File: config.mk
export PLATFORM = ihp-sg13g2
export DESIGN_NAME = mantissa_addsub_pipe
export DESIGN_NICKNAME = d
export VERILOG_FILES = /design/src/rtl/mantissa_addsub_pipe.sv
export SDC_FILE = /design/constraint.sdc
export NUM_CORES = 1
export LEC_CHECK = 0
export BUFFER_PORTS_ARGS = -buffer_cell sg13g2_buf_1
export CAP_MARGIN = 20
export CORE_MARGIN = 22
export CORE_UTILIZATION = 54
export DETAILED_ROUTE_END_ITERATION = 10
export PLACE_DENSITY = 0.79
export SLEW_MARGIN = 10
export SYNTH_ARGS = -nofsm -noshare
export SYNTH_HDL_FRONTEND = slang
export SYNTH_SLANG_ARGS = --single-unit
File: constraint.sdc
create_clock -name clk -period 1.85 [get_ports clk]
set_clock_uncertainty 0.1 [all_clocks]
set_input_delay 0.0925 -clock clk [delete_from_list [all_inputs] [get_ports clk]]
set_output_delay 0.0925 -clock clk [all_outputs]
set_load 0.05 [all_outputs]
File: src/rtl/mantissa_addsub_pipe.sv
// mantissa_addsub_pipe: two-stage valid/ready add/subtract of the big mantissa
// and the aligned small mantissa. It returns the result magnitude, the sign and
// a zero flag. An optional leading-zero count is built only when MANT_LZC_EN is
// defined.
//
// Handshake: a beat moves across a boundary when its valid and ready are both
// high at a rising edge. A stage may load when it is empty or when its
// contents leave in the same cycle. This gives full throughput with no bubbles.
// While out_valid is high and out_ready is low, all out_* values hold steady.
module mantissa_addsub_pipe #(
  parameter int MAN_W = 11,
  parameter int GRS_W = 3
) (
  input  logic                           clk,
  input  logic                           rst_n,
  input  logic                           in_valid,
  output logic                           in_ready,
  input  logic [MAN_W+GRS_W-1:0]         aligned_man,
  input  logic [MAN_W-1:0]               big_man,
  input  logic                           big_sign,
  input  logic                           op_int,
  input  logic                           op_final,
  output logic                           out_valid,
  input  logic                           out_ready,
  output logic [MAN_W+GRS_W:0]           res_man,
  output logic                           res_sign,
  output logic                           res_zero
`ifdef MANT_LZC_EN
  ,
  output logic [$clog2(MAN_W+GRS_W+2)-1:0] res_lzc
`endif
);

  localparam int AL_W  = MAN_W + GRS_W;
  localparam int RES_W = AL_W + 1;
  localparam int LZC_W = $clog2(RES_W + 1);

  // Stage 1 registers
  logic             r_s1_valid;
  logic [AL_W-1:0]  r_s1_al;
  logic [MAN_W-1:0] r_s1_big;
  logic             r_s1_sign;
  logic             r_s1_eff_op;

  // Stage 2 registers (these drive the outputs directly)
  logic             r_s2_valid;
  logic [RES_W-1:0] r_s2_man;
  logic             r_s2_sign;
  logic             r_s2_zero;

  logic             w_adv1;
  logic             w_adv2;
  logic [RES_W-1:0] w_b;
  logic [RES_W-1:0] w_a;
  logic [RES_W-1:0] w_sum;
  logic [RES_W:0]   w_diff;
  logic             w_neg;
  logic [RES_W-1:0] w_res_man;
  logic             w_res_zero;
  logic             w_res_sign;

  assign w_adv2   = ~r_s2_valid | out_ready;
  assign w_adv1   = ~r_s1_valid | w_adv2;
  assign in_ready = w_adv1;

  // Stage 1: capture the operands and fold the two op bits into one effective op
  always_ff @(posedge clk or negedge rst_n) begin
    if (!rst_n) begin
      r_s1_valid  <= 1'b0;
      r_s1_al     <= '0;
      r_s1_big    <= '0;
      r_s1_sign   <= 1'b0;
      r_s1_eff_op <= 1'b0;
    end else if (w_adv1) begin
      r_s1_valid <= in_valid;
      if (in_valid) begin
        r_s1_al     <= aligned_man;
        r_s1_big    <= big_man;
        r_s1_sign   <= big_sign;
        r_s1_eff_op <= op_int ^ op_final;
      end
    end
  end

  // Add or subtract the mantissas; a negative difference is flipped to a magnitude
  always_comb begin
    w_b        = {1'b0, r_s1_big, {GRS_W{1'b0}}};
    w_a        = {1'b0, r_s1_al};
    w_sum      = w_b + w_a;
    w_diff     = {1'b0, w_b} - {1'b0, w_a};
    w_neg      = w_diff[RES_W];
    w_res_man  = w_sum;
    w_res_sign = r_s1_sign;
    if (r_s1_eff_op) begin
      if (w_neg) begin
        w_res_man  = w_a - w_b;
        w_res_sign = ~r_s1_sign;
      end else begin
        w_res_man  = w_diff[RES_W-1:0];
      end
    end
    w_res_zero = (w_res_man == '0);
    if (w_res_zero) w_res_sign = 1'b0;
  end

  // Stage 2: register the result; data holds when stage 1 is empty
  always_ff @(posedge clk or negedge rst_n) begin
    if (!rst_n) begin
      r_s2_valid <= 1'b0;
      r_s2_man   <= '0;
      r_s2_sign  <= 1'b0;
      r_s2_zero  <= 1'b0;
    end else if (w_adv2) begin
      r_s2_valid <= r_s1_valid;
      if (r_s1_valid) begin
        r_s2_man  <= w_res_man;
        r_s2_sign <= w_res_sign;
        r_s2_zero <= w_res_zero;
      end
    end
  end

`ifdef MANT_LZC_EN
  logic [LZC_W-1:0] w_lzc;
  logic [LZC_W-1:0] r_s2_lzc;

  // Leading-zero count of the result; gives RES_W for a zero result
  always_comb begin
    w_lzc = LZC_W'(RES_W);
    for (int i = 0; i < RES_W; i++) begin
      if (w_res_man[i]) w_lzc = LZC_W'(RES_W - 1 - i);
    end
  end

  // Register the count alongside the stage-2 result
  always_ff @(posedge clk or negedge rst_n) begin
    if (!rst_n) begin
      r_s2_lzc <= '0;
    end else if (w_adv2 && r_s1_valid) begin
      r_s2_lzc <= w_lzc;
    end
  end

  assign res_lzc = r_s2_lzc;
`endif

  assign out_valid = r_s2_valid;
  assign res_man   = r_s2_man;
  assign res_sign  = r_s2_sign;
  assign res_zero  = r_s2_zero;

endmodule

* Word-level counts from Yosys, hierarchy flattened
Cells that the tools add are included.
Widths: inputs -> output; s select.
** Word-level totals
- Output and inout port bits :: 19
- Register bits :: 46
- Bits of input ports :: 32
** Operators by class
- Mux-type cells :: 5
- Bitwise gates (word level) :: 6
- Reductions and logical operators :: 3
- Add/subtract/negate cells :: 3
** Operators with widths (count)
- $mux 15 :: 2
- $sub 14x14->15 :: 2
- $add 14x14->15 :: 1
- $logic_not 15->1 :: 1
- $reduce_and 2->1 :: 2
- $mux 1 :: 3
- $not 1->1 :: 3
- $or 1x1->1 :: 2
- $xor 1x1->1 :: 1

* Longest topological paths before layout
Gate-level depths: netlist of the first run.
- Word-level depth :: 5
- Mapped depth :: 15

* Worst setup path before layout of the first run
Ideal clock, no wire load.
- Kind :: register to register
- Start :: register r_s1_al[7]
- End :: register r_s2_zero (netlist: res_zero)
- Path slack :: -0.188 ns
- Data arrival time :: 1.819 ns
- Library setup time :: 0.118 ns
- Cell stages (with the launch flop) :: 14
- Buffers on the path :: 2
- Cell sequence :: dfrbpq_1 > buf_16 > xnor2_1 > nand2_2 > nor4_2 > a21oi_2 > o21ai_1 > buf_8 > a21oi_2 > nor4_2 > xnor2_1 > nand4_1 > nor4_2 > a21o_1
** Between the ends
- Cells in the longest elaborated chain, start to end :: 4
- Elaborated cells between the ends (all ways) :: 6
- Classes of those cells :: add/sub (3); mux (2); reduce/logical (1)
** RTL lines
- start, declared :: RTL line 40 : logic [AL_W-1:0] r_s1_al;
- start signal, assigned :: RTL line 77 : r_s1_al <= aligned_man;
- $sub 14x14->15, on equally long branches :: RTL line 90, 96
- $mux 15 :: RTL line 95 : if (w_neg) begin
- $mux 15 * :: RTL line 94 : if (r_s1_eff_op) begin
- $logic_not 15->1 * :: RTL line 102 : w_res_zero = (w_res_man == '0);
- end signal, assigned :: RTL line 118 : r_s2_zero <= w_res_zero;
- end, declared :: RTL line 49 : logic r_s2_zero;
Every way passes the cells marked *; elsewhere a longest branch is shown, timed or not.
A chain may end at the register's enable or synchronous reset.

* Worst setup path after layout of the first run
- Start :: register r_s1_al[9]
- End :: register r_s2_zero (netlist: res_zero)
The elaborated chain is that of the path after synthesis.

==> reports/qor.csv, run 1 <==
stage,metric,value,unit
critical_path,crit_chain,xnor2_1 -> nand2_2 -> nor4_2 -> buf_1 -> a21o_1 -> a221oi_1 -> buf_2 -> a221oi_1 -> o21ai_1 -> mux2_1 -> nand4_1 -> nor4_2 -> a21o_1,
sta,min_period,2.19,ns
cells_and_area,n_fill_cell,483,
placed_design,routabilityCongestion,0.505,
synthesis,synth_area,6370,um^2
synthesis,synth_area_per_cell,15.2,um^2
global_route,top_usage_layer,Metal2,
pwr,switching_share,35.1,%
synthesis,seq_area_frac_synth,35.4,%
sta,final_hold_viol_count,0,
global_route,grtUsagemetal2,22.1,%
synthesis,synth_ff_type,dfrbpq_1,
pwr,p_int,2710,uW
cells_and_area,final_cells,652,
floorplan,num_rows,28,
pwr,p_leak,0.263,uW
floorplan,die_y,153,um
clock_tree,clock_sinks,46,
pwr,combinationalPowerShare,47.8,%
critical_path,worst-path-max-fanout,3,
synthesis,synth_top_area_share,35.4,%
clock_tree,clkSlewWorstSetupHoldPaths,0.05,ns
synthesis,synth.most_common_cell,dfrbpq_1,
drt,dr_wl_metal4,1040,um
global_route,use_metal4,0.452,%
synthesis,synth_cell_type_count,39,
floorplan,top_level_ports,51,
pwr,switchingPower,1470,uW
drt,drt-vias-per-instance,5.96,
synthesis,yosys-top-cells-area,"dfrbpq_1 (35%), mux2_1 (8.8%), o21ai_1 (5.7%)",
clock_tree,cts_tree,built,
cells_and_area,stdcell_area,8390,um^2
global_route,grt_pass1_vias,3671,
drt,routed_wl,14700,um
cells_and_area,area_growth,31.6,%
job,drv_cap,0,
global_route,grtUsagemetal3,12.0,%
placed_design,post-place-ws,-0.316,ns
cells_and_area,register_area,2270,um^2
pwr,pwr-share-clk,10.6,%
sta,finalSetupViolCount,11,
placed_design,dp.cells,580,
clock_tree,htree_levels,3,
drt,drt_first_pass_iters,4,
global_route,grt_pass1_wl,22500,um
floorplan,nWellTaps,0,
sta,setup_ws,-0.344,ns
synthesis,synth_top_area_cell,dfrbpq_1,
floorplan,start_util,55.5,%
global_route,grt-ovfl-total,0,
critical_path,worstSetupPathType,reg -> reg,
synthesis,yosysWarnings,1,
clock_tree,cts_inserted_buffers,9,
sta,rsz0062_at_grt,true,
cells_and_area,final_nets,679,
floorplan,die_w,153,um
drt,drc_errors,0,
critical_path,slowest_delay,0.20,ns
synthesis,mappedNetlistNets,450,
drt,drt_iter0_markers,276,
critical_path,slowest_stage,dfrbpq_2,
sta,worst_pin_slew,0.288,ns
critical_path,endpoint_kind,flop,
drt,num_vias,3887,
sta,period_share,119,%
critical_path,arrival,2.22,ns
pwr,power_frac_seq,41.6,%
critical_path,cp_top_family,simple AND/OR/NAND/NOR gates,
drt,ant_nets,0,
floorplan,die-area,23300,um^2
critical_path,path_buf_inv,2,
sta,slew_headroom,88.5,%
drt,wirelength_metal2,7700,um
sta,drv_fanout,0,
synthesis,synth_commonest_cells,"dfrbpq_1 (46), nand2_1 (42), o21ai_1 (40)",
floorplan,coreArea,11500,um^2
sta,whs,0.0919,ns
synthesis,synth_cells,418,
min_path,holdCritPathClass,in -> async,
placed_design,hpwl,10800,um
outcome,outcome,"complete, but fails checks",
global_route,grt_max_degree,9,
drt,wl_metal3,5980,um
outcome,violations,setup timing,
clock_tree,clockRootBuffer,buf_4,
pwr,max-vdd-ir-drop,7.34,mV
global_route,antenna_found_initial,0,
sta,fmax,456,MHz
placed_design,placed_area,7290,um^2
cells_and_area,drive_gt1_share,12.7,%
cells_and_area,multiInputGateArea,3560,um^2
sta,slew_viol_final,0,
drt,wire_per_inst,22.6,um
critical_path,start_kind,flop,
pwr,powerDensity,498,nW/um^2
global_route,grt_util_all_layers,8.29,%
placed_design,io_buffers,50,
clock_tree,clockBufferDepth,2,
critical_path,worstPathRequired,1.87,ns
clock_tree,clock_latency,0.24,ns
synthesis,ys_ff_latch,46,
cells_and_area,num_antenna_cells,0,
## what timing repair did
action	CTS	global route
endpoints found under the hold margin	29	0
pin swaps	22	45
setup endpoints to repair	11	16
hold buffers	31	0
setup buffers	14	25
resized for setup	6	39
## flip-flops by register name, indices dropped and copies added (netlist names)
signal	count
out_valid	1
res_man	15
res_sign	1
res_zero	1
r_s1_al	14
r_s1_sign	1
r_s1_eff_op	1
r_s1_valid	1
r_s1_big	11
## worst paths after layout
path                              from           to  slack (ns)  cells after the start
max                         r_s1_al[9]     res_zero       -0.34                     13
min                              rst_n   r_s1_al[4]        0.09                      1
max reg2reg                 r_s1_al[9]     res_zero       -0.34                     13
min reg2reg                res_man[14]  res_man[14]        0.18                      2
max in group asynchronous        rst_n  r_s1_al[11]        1.09                      3
min in group clk           res_man[14]  res_man[14]        0.18                      2
## through the flow
stage	TNS, ns	util [%]	total power, uW
detailed placement	-1.20	63.5	3480
floorplan	-0.308	-	2980
global route	-2.83	73.1	4410
finish	-1.36	73.1	4180
global placement	-0.626	63.5	3430
CTS	-1.34	70.5	4040
## cell usage in the layout (no fill, tap or decap), drive strengths merged
master and n:
dfrbpq 46, nor4 9, mux2 32, nand4 6
inv 22, or3 2, a22oi 8, nand2 45
xnor2 15, nand3 4, and2 11, nand3b 3
nor2 33, nor2b 9, xor2 9, and4 4
or2 3, buf 238, a221oi 12, dlygate4sd3 31
a21oi 29, a21o 9, or4 4, nor3 10
o21ai 40, and3 3, nand2b 15
## metal layers
metal | vias up | share of wire (%)
Metal5 | - | 0.16
Metal4 | 4 | 7.0
Metal3 | 209 | 41
Metal2 | 1731 | 52
Metal1 | 1943 | -
## worst register-to-register path: stages, from the launching register on
cell and delay [ns]:
dfrbpq_2 0.20, xnor2_1 0.16, nand2_2 0.11, nor4_2 0.17, buf_1 0.11, a21o_1 0.11
a221oi_1 0.10, buf_2 0.12, a221oi_1 0.18, o21ai_1 0.12, mux2_1 0.16, nand4_1 0.16
nor4_2 0.18, a21o_1 0.11
## power groups by stage
stage / Combinational, uW / Clock (uW) / Sequential, uW
finish: 2000 / 443 / 1740
global route: 2150 / 499 / 1760
detailed placement: 1740 / 0 / 1750
CTS: 1850 / 456 / 1730
floorplan: 1020 / 0 / 1960
global placement: 1690 / 0 / 1740
## area by class of cell
cell class / count / share of cell area, %
inverter: 20 / 1.30
timing repair buffer: 255 / 27.1
clock buffer: 14 / 1.99
clock inverter: 2 / 0.130
multi-input combinational: 315 / 42.4
sequential: 46 / 27.1
## cells by family after synthesis
logic type | count (synthesis) | synth area share [%]
and+or+nand+nor | 161 | 23.3
AOI/OAI and AO/OA | 98 | 16.1
buffers and inverters | 57 | 10.6
DFF | 46 | 35.4
muxes | 32 | 9.14
xor gates and xnor gates | 24 | 5.47
No activity file was read; power rests on OpenSTA's default activity.
==> inputs of run 2 (changes only) <==
--- a/config.mk
+++ b/config.mk
@@ -5,12 +5,13 @@
 export SDC_FILE = /design/constraint.sdc
 export NUM_CORES = 1
 export LEC_CHECK = 0
+export ABC_AREA = 1
 export BUFFER_PORTS_ARGS = -buffer_cell sg13g2_buf_1
 export CAP_MARGIN = 20
 export CORE_MARGIN = 22
-export CORE_UTILIZATION = 54
+export CORE_UTILIZATION = 52
 export DETAILED_ROUTE_END_ITERATION = 10
-export PLACE_DENSITY = 0.79
+export PLACE_DENSITY = 0.78
 export SLEW_MARGIN = 10
 export SYNTH_ARGS = -nofsm -noshare
 export SYNTH_HDL_FRONTEND = slang
==> reports/qor.csv, run 2 <==
stage,metric,value,unit,change
floorplan,die_y,146,um,-4.5%
sta,rsz0062_at_grt,true,,
synthesis,yosysWarnings,1,,unchanged
pwr,powerDensity,516,nW/um^2,+3.5%
critical_path,slowest_delay,0.22,ns,+0.02 ns
floorplan,die-area,21200,um^2,-8.8%
synthesis,synth_ff_type,dfrbpq_1,,
drt,wire_per_inst,21.3,um,-5.8%
outcome,outcome,"complete, but fails checks",,
critical_path,cp_top_family,simple AND/OR/NAND/NOR gates,,
floorplan,start_util,54.1,%,-1.4 points
sta,setup_ws,-0.392,ns,-0.0482 ns
global_route,grt_pass1_vias,3347,,-8.8%
sta,min_period,2.24,ns,+0.0482 ns
floorplan,coreArea,9950,um^2,-13%
critical_path,arrival,2.26,ns,+0.04 ns
critical_path,cpMostUsedCell,nand2_2,,
synthesis,synth_top_area_cell,dfrbpq_1,,
drt,ant_nets,0,,unchanged
global_route,antenna_found_initial,0,,unchanged
critical_path,rr_endpoint,res_zero,,
placed_design,placed_area,6410,um^2,-12%
critical_path,worst-path-max-fanout,8,,+5
critical_path,startpoint,r_s1_big[1],,
sta,fmax,446,MHz,-2.1%
synthesis,synth_commonest_cells,"nand2_1 (85), nor2_1 (57), dfrbpq_1 (46)",,
drt,drt-vias-per-instance,5.61,,-5.9%
synthesis,yosys-top-cells-area,"dfrbpq_1 (42%), nand2_1 (11%), nor2_1 (7.7%)",,
cells_and_area,stdcell_area,7570,um^2,-9.7%
cells_and_area,final_common_cell,buf_1,,
clock_tree,cts_inserted_buffers,9,,unchanged
global_route,grt_pass1_wl,19900,um,-11%
cells_and_area,area_growth,40.6,%,
critical_path,cp-endpoint,res_zero,,
critical_path,worstPathRequired,1.87,ns,about the same
synthesis,synth_top_area_share,41.8,%,+6.5 points
min_path,holdCritPathClass,in -> async,,
clock_tree,clockRootBuffer,buf_4,,
clock_tree,cts_tree,built,,
cells_and_area,final_nets,663,,-2.4%
critical_path,rrSetupSlack,-0.39,ns,-0.05 ns
placed_design,hpwl,8990,um,-17%
cells_and_area,drive_gt1_share,13.8,%,+1.1 points
outcome,violations,setup timing,,
synthesis,synth_cells,401,,-4.1%
synthesis,synth_area_per_cell,13.4,um^2,-12%
cells_and_area,mostFrequentLayoutCells,"buf_1 (196), nand2_1 (57), nor2_1 (53)",,
clock_tree,clockBufferDepth,2,,unchanged
floorplan,top_level_ports,51,,unchanged
sta,drv_fanout,0,,unchanged
critical_path,slowest_stage,dfrbpq_2,,
sta,slew_viol_final,0,,unchanged
critical_path,path_buf_inv,2,,unchanged
synthesis,seq_area_frac_synth,41.8,%,+6.5 points
critical_path,crit_chain,xor2_1 -> buf_2 -> nor2_2 -> nand2_2 -> nand3_1 -> nand2_1 -> nand2_2 -> nand2_2 -> nand2_2 -> nand2_2 -> nand2_2 -> buf_8 -> nand3_1 -> nand3_1 -> xnor2_1 -> nand2_1 -> nor2_2 -> nand3_1 -> nor2_2 -> nand3_1 -> nand2_1,,
critical_path,endpoint_kind,flop,,
synthesis,ys_ff_latch,46,,unchanged
drt,drc_errors,0,,unchanged
synthesis,synth.most_common_cell,nand2_1,,
job,drv_cap,0,,unchanged
drt,drt_first_pass_iters,5,,+1
sta,finalSetupViolCount,10,,-1
drt,drt_iter0_markers,308,,+12%
critical_path,cp.depth,21,,+8
clock_tree,htree_levels,3,,unchanged
clock_tree,clock_sinks,46,,unchanged
sta,worst_pin_slew,0.278,ns,-0.00990 ns
clock_tree,clkSlewWorstSetupHoldPaths,0.05,ns,about the same
global_route,grt_util_all_layers,8.16,%,-0.13 points
floorplan,nWellTaps,0,,unchanged
critical_path,reg2regPathDepth,21,,+8
pwr,max-vdd-ir-drop,5.53,mV,-25%
floorplan,die_w,146,um,-4.5%
cells_and_area,largest_reg_flops,15,,unchanged
critical_path,worstSetupPathType,reg -> reg,,
sta,period_share,121,%,+2.6 points
global_route,grt_max_degree,9,,unchanged
floorplan,num_rows,26,,-7.1%
placed_design,io_buffers,50,,unchanged
cells_and_area,num_antenna_cells,0,,unchanged
synthesis,synth_cell_type_count,27,,-31%
sta,final_hold_viol_count,0,,unchanged
drt,routed_wl,13500,um,-8.1%
global_route,grt-ovfl-total,0,,unchanged
critical_path,r2r_start,r_s1_big[1],,
synthesis,mappedNetlistNets,433,,-3.8%
placed_design,post-place-ws,-0.258,ns,+0.0584 ns
critical_path,start_kind,flop,,
drt,num_vias,3567,,-8.2%
placed_design,routabilityCongestion,0.495,,-2.1%
sta,tns,-1.72,ns,-0.357 ns
clock_tree,clock_latency,0.23,ns,about the same
synthesis,synth_area,5390,um^2,-15%
sta,slew_headroom,88.9,%,+0.39 points
pwr,p_leak,0.203,uW,-23%
[run 2: cell types whose count changed in the layout (fill, tap and decap cells not counted), sizes merged, moves of 18 or more]
cell	change
buf	-22
inv	+24
mux2	-18
nand2	+49
nand3	+28
nor2	+31
o21ai	-27
[run 2: kinds of logic after synthesis]
| logic type | after synthesis | share of synthesized area, % |
|---|---|---|
| buffers and inverters | 56 | 7.31 |
| multiplexers | 14 | 4.75 |
| AND/OR/NAND/NOR | 212 | 32.0 |
| XOR/XNOR | 14 | 3.77 |
| AO/OA/AOI/OAI | 59 | 10.3 |
| flip-flops | 46 | 41.8 |
[run 2: per-layer routing]
layer   wire [um]  global-route usage, %
Metal2       7100                   21.6
Metal3       5160                   11.7
Metal4       1220                  0.565
Metal5         60                      0
[run 2: through the flow]
step / power (uW) / instances / util, % / hold WS [ns]
2_1_floorplan: 2690 / 401 / - / 0.0895
3_3_place_gp: 3120 / 549 / 64.4 / 0.166
3_5_place_dp: 3160 / 549 / 64.4 / 0.168
4_1_cts: 3740 / 629 / 74.0 / 0.00797
5_1_grt: 4120 / 636 / 76.1 / 0.0126
6_report: 3910 / 636 / 76.1 / 0.0244
[run 2: worst min path at each step]
stage                     depth (start not counted)           to            start
after global routing                              1    r_s1_sign            rst_n
final                                             1    r_s1_sign            rst_n
after CTS                                         1    r_s1_sign            rst_n
after detailed placement                          3   r_s1_al[9]   aligned_man[9]
after floorplan                                   0    out_valid            rst_n
after global placement                            3  r_s1_al[11]  aligned_man[11]
[run 2: what timing repair did]
item	4_1_cts	5_1_grt
setup buffers	35	14
gates cloned	0	0
hold buffers	29	0
gates resized for setup	13	41
hold endpoints to repair	28	0
endpoints found under the setup margin	6	16
pin swaps	14	22
[run 2: layout make-up]
| type | count | area (um^2) |
|---|---|---|
| Fill cell | 447 | 2380 |
| Clock buffer | 14 | 167 |
| Sequential cell | 46 | 2260 |
| Clock inverter | 2 | 10.9 |
| Inverter | 44 | 245 |
| Timing Repair Buffer | 231 | 1990 |
| Multi-Input combinational cell | 299 | 2890 |
[run 2: worst reg2reg max path, stage by stage, from the launching register on]
cell,delay (ns)
dfrbpq_2,0.22
xor2_1,0.14
buf_2,0.11
nor2_2,0.05
nand2_2,0.04
nand3_1,0.11
nand2_1,0.08
nand2_2,0.06
nand2_2,0.04
nand2_2,0.05
nand2_2,0.05
nand2_2,0.13
buf_8,0.13
nand3_1,0.04
nand3_1,0.10
xnor2_1,0.16
nand2_1,0.11
nor2_2,0.07
nand3_1,0.11
nor2_2,0.10
nand3_1,0.09
nand2_1,0.04
[run 2: power by group]
part / switching, uW / total, uW / internal, uW
Combinational: 1060 / 1740 / 676
Clock: 223 / 435 / 212
Sequential: 98.7 / 1730 / 1640
==> inputs of run 3 (changes only) <==
--- a/config.mk
+++ b/config.mk
@@ -11,6 +11,7 @@
 export CORE_MARGIN = 22
 export CORE_UTILIZATION = 52
 export DETAILED_ROUTE_END_ITERATION = 10
+export MAX_ROUTING_LAYER = Metal4
 export PLACE_DENSITY = 0.78
 export SLEW_MARGIN = 10
 export SYNTH_ARGS = -nofsm -noshare
==> reports/qor.csv, run 3 (synthesis gave the netlist of run 2 again) <==
stage,metric,value,unit,change
drt,wire_per_inst,20.8,um,-2.4%
outcome,outcome,"complete, but fails checks",,
critical_path,start_kind,flop,,
critical_path,worstPathRequired,1.87,ns,about the same
clock_tree,htree_levels,3,,unchanged
sta,drv_fanout,0,,unchanged
global_route,grt-ovfl-total,0,,unchanged
global_route,grt_util_all_layers,11.3,%,+3.2 points
min_path,holdCritPathClass,in -> async,,
floorplan,die_w,146,um,unchanged
pwr,powerDensity,515,nW/um^2,-0.13%
sta,min_period,2.22,ns,-0.0184 ns
clock_tree,clockBufferDepth,2,,unchanged
global_route,grtUsagemetal2,21.6,%,-0.043 points
cells_and_area,final_nets,662,,-0.15%
pwr,finalPower,3890,uW,-0.42%
placed_design,io_buffers,50,,unchanged
cells_and_area,final_common_cell,buf_1,,
floorplan,num_rows,26,,unchanged
floorplan,start_util,54.1,%,unchanged
sta,worst_pin_slew,0.268,ns,-0.00946 ns
global_route,grt_pass1_wl,20000,um,+0.11%
placed_design,hpwl,8990,um,unchanged
global_route,top_usage_layer,Metal2,,
floorplan,die_y,146,um,unchanged
sta,finalSetupViolCount,8,,-2
job,drv_cap,0,,unchanged
cells_and_area,largest_reg_flops,15,,unchanged
drt,routed_wl,13200,um,-2.6%
cells_and_area,final_cells,635,,-0.16%
clock_tree,clockRootBuffer,buf_4,,
global_route,antenna_found_initial,0,,unchanged
drt,drt_iter0_markers,310,,+0.65%
critical_path,reg2regPathDepth,22,,+4.8%
drt,ant_nets,0,,unchanged
clock_tree,clkSlewWorstSetupHoldPaths,0.05,ns,about the same
sta,period_share,120,%,-1.0 points
critical_path,rrSetupSlack,-0.37,ns,+0.02 ns
cells_and_area,num_antenna_cells,0,,unchanged
drt,drt_first_pass_iters,5,,unchanged
clock_tree,clock_latency,0.24,ns,about the same
critical_path,r2r_start,r_s1_al[4],,
outcome,violations,setup timing,,
drt,drt-vias-per-instance,5.49,,-2.1%
sta,fmax,450,MHz,+0.83%
critical_path,rr_endpoint,res_zero,,
global_route,grt_max_degree,9,,unchanged
cells_and_area,area_growth,40.2,%,
global_route,grtUsagemetal3,11.7,%,-0.016 points
clock_tree,cts_tree,built,,
sta,slew_headroom,89.3,%,+0.38 points
clock_tree,cts_inserted_buffers,9,,unchanged
global_route,use_metal4,0.565,%,unchanged
critical_path,worstSetupPathType,reg -> reg,,
critical_path,arrival,2.24,ns,-0.02 ns
floorplan,nWellTaps,0,,unchanged
placed_design,dp.cells,549,,unchanged
sta,rsz0062_at_grt,true,,
sta,setup_ws,-0.374,ns,+0.0184 ns
placed_design,routabilityCongestion,0.609,,+23%
cells_and_area,drive_gt1_share,13.9,%,+0.022 points
pwr,p_leak,0.203,uW,+0.10%
drt,drc_errors,0,,unchanged
placed_design,post-place-ws,-0.258,ns,unchanged
critical_path,worst-path-max-fanout,5,,-3
sta,final_hold_viol_count,0,,unchanged
floorplan,top_level_ports,51,,unchanged
pwr,max-vdd-ir-drop,4.85,mV,-12%
clock_tree,clock_sinks,46,,unchanged
sta,slew_viol_final,0,,unchanged
critical_path,endpoint_kind,flop,,
cells_and_area,mostFrequentLayoutCells,"buf_1 (196), nand2_1 (56), nor2_1 (54)",,
drt,num_vias,3488,,-2.2%
global_route,grt_pass1_vias,3366,,+0.57%
floorplan,die-area,21200,um^2,unchanged
floorplan,coreArea,9950,um^2,unchanged
[run 3: power by group]
part	total [uW]	internal (uW)	switching, uW
sequential	1730	1640	98.5
clock	437	212	225
combinational	1720	672	1050
total	3890	2520	1370
[run 3: how the worst max path moves through the flow]
stage               cells after the start  slack [ns]       end         from
finish                                 22       -0.37  res_zero   r_s1_al[4]
global route                           21       -0.51  res_zero  r_s1_big[1]
CTS                                    20       -0.16  res_zero   r_s1_al[4]
detailed placement                     20       -0.26  res_zero   r_s1_al[4]
global placement                       21       -0.15  res_sign   r_s1_al[4]
floorplan                              21       0.002  res_sign  r_s1_big[2]
[run 3: stage by stage]
step                instance area [um^2]  hold slack (ns)  utilization (%)  setup TNS, ns
finish                              7550           0.0194             75.8          -1.36
CTS                                 7360          0.00797             74.0         -0.393
global route                        7550           0.0131             75.8          -2.88
global placement                    6410            0.166             64.4         -0.286
floorplan                           5390           0.0895                -              0
detailed placement                  6410            0.168             64.4         -0.556
[run 3: final cells by class]
| class | count | area [um^2] |
|---|---|---|
| multi-input cells | 299 | 2890 |
| fillers | 452 | 2400 |
| flip-flops and latches | 46 | 2260 |
| repair buffers | 230 | 1970 |
| inverters | 44 | 247 |
| clock buffers | 14 | 167 |
| clock inverters | 2 | 10.9 |
[run 3: repair_timing]
action | CTS | global route
endpoints found under the setup margin | 6 | 16
hold buffers | 29 | 0
resized for setup | 13 | 41
setup buffers | 35 | 13
endpoints found under the hold margin | 28 | 0
pin swaps | 14 | 22
[run 3: critical path: stages, from the launching register on]
cell and delay (ns):
dfrbpq_2 0.22, xor2_1 0.14, buf_2 0.11, nor2_2 0.04, nand2_2 0.04, nand3_1 0.11, buf_1 0.10, buf_1 0.06
buf_1 0.06, buf_1 0.06, buf_1 0.06, buf_1 0.07, buf_1 0.07, inv_1 0.04, nand3_1 0.08, nand3_1 0.07
xnor2_1 0.15, nand2_1 0.11, nor2_2 0.07, nand3_1 0.11, nor2_2 0.10, nand3_1 0.09, nand2_1 0.04
[run 3: routing by layer]
layer   part of all wire, %  wire (um)  vias up
Metal3                   39       5190      184
Metal4                  8.1       1070        0
Metal2                   53       6940     1507
Metal1                    -          -     1797
Metal5                    0          0        -
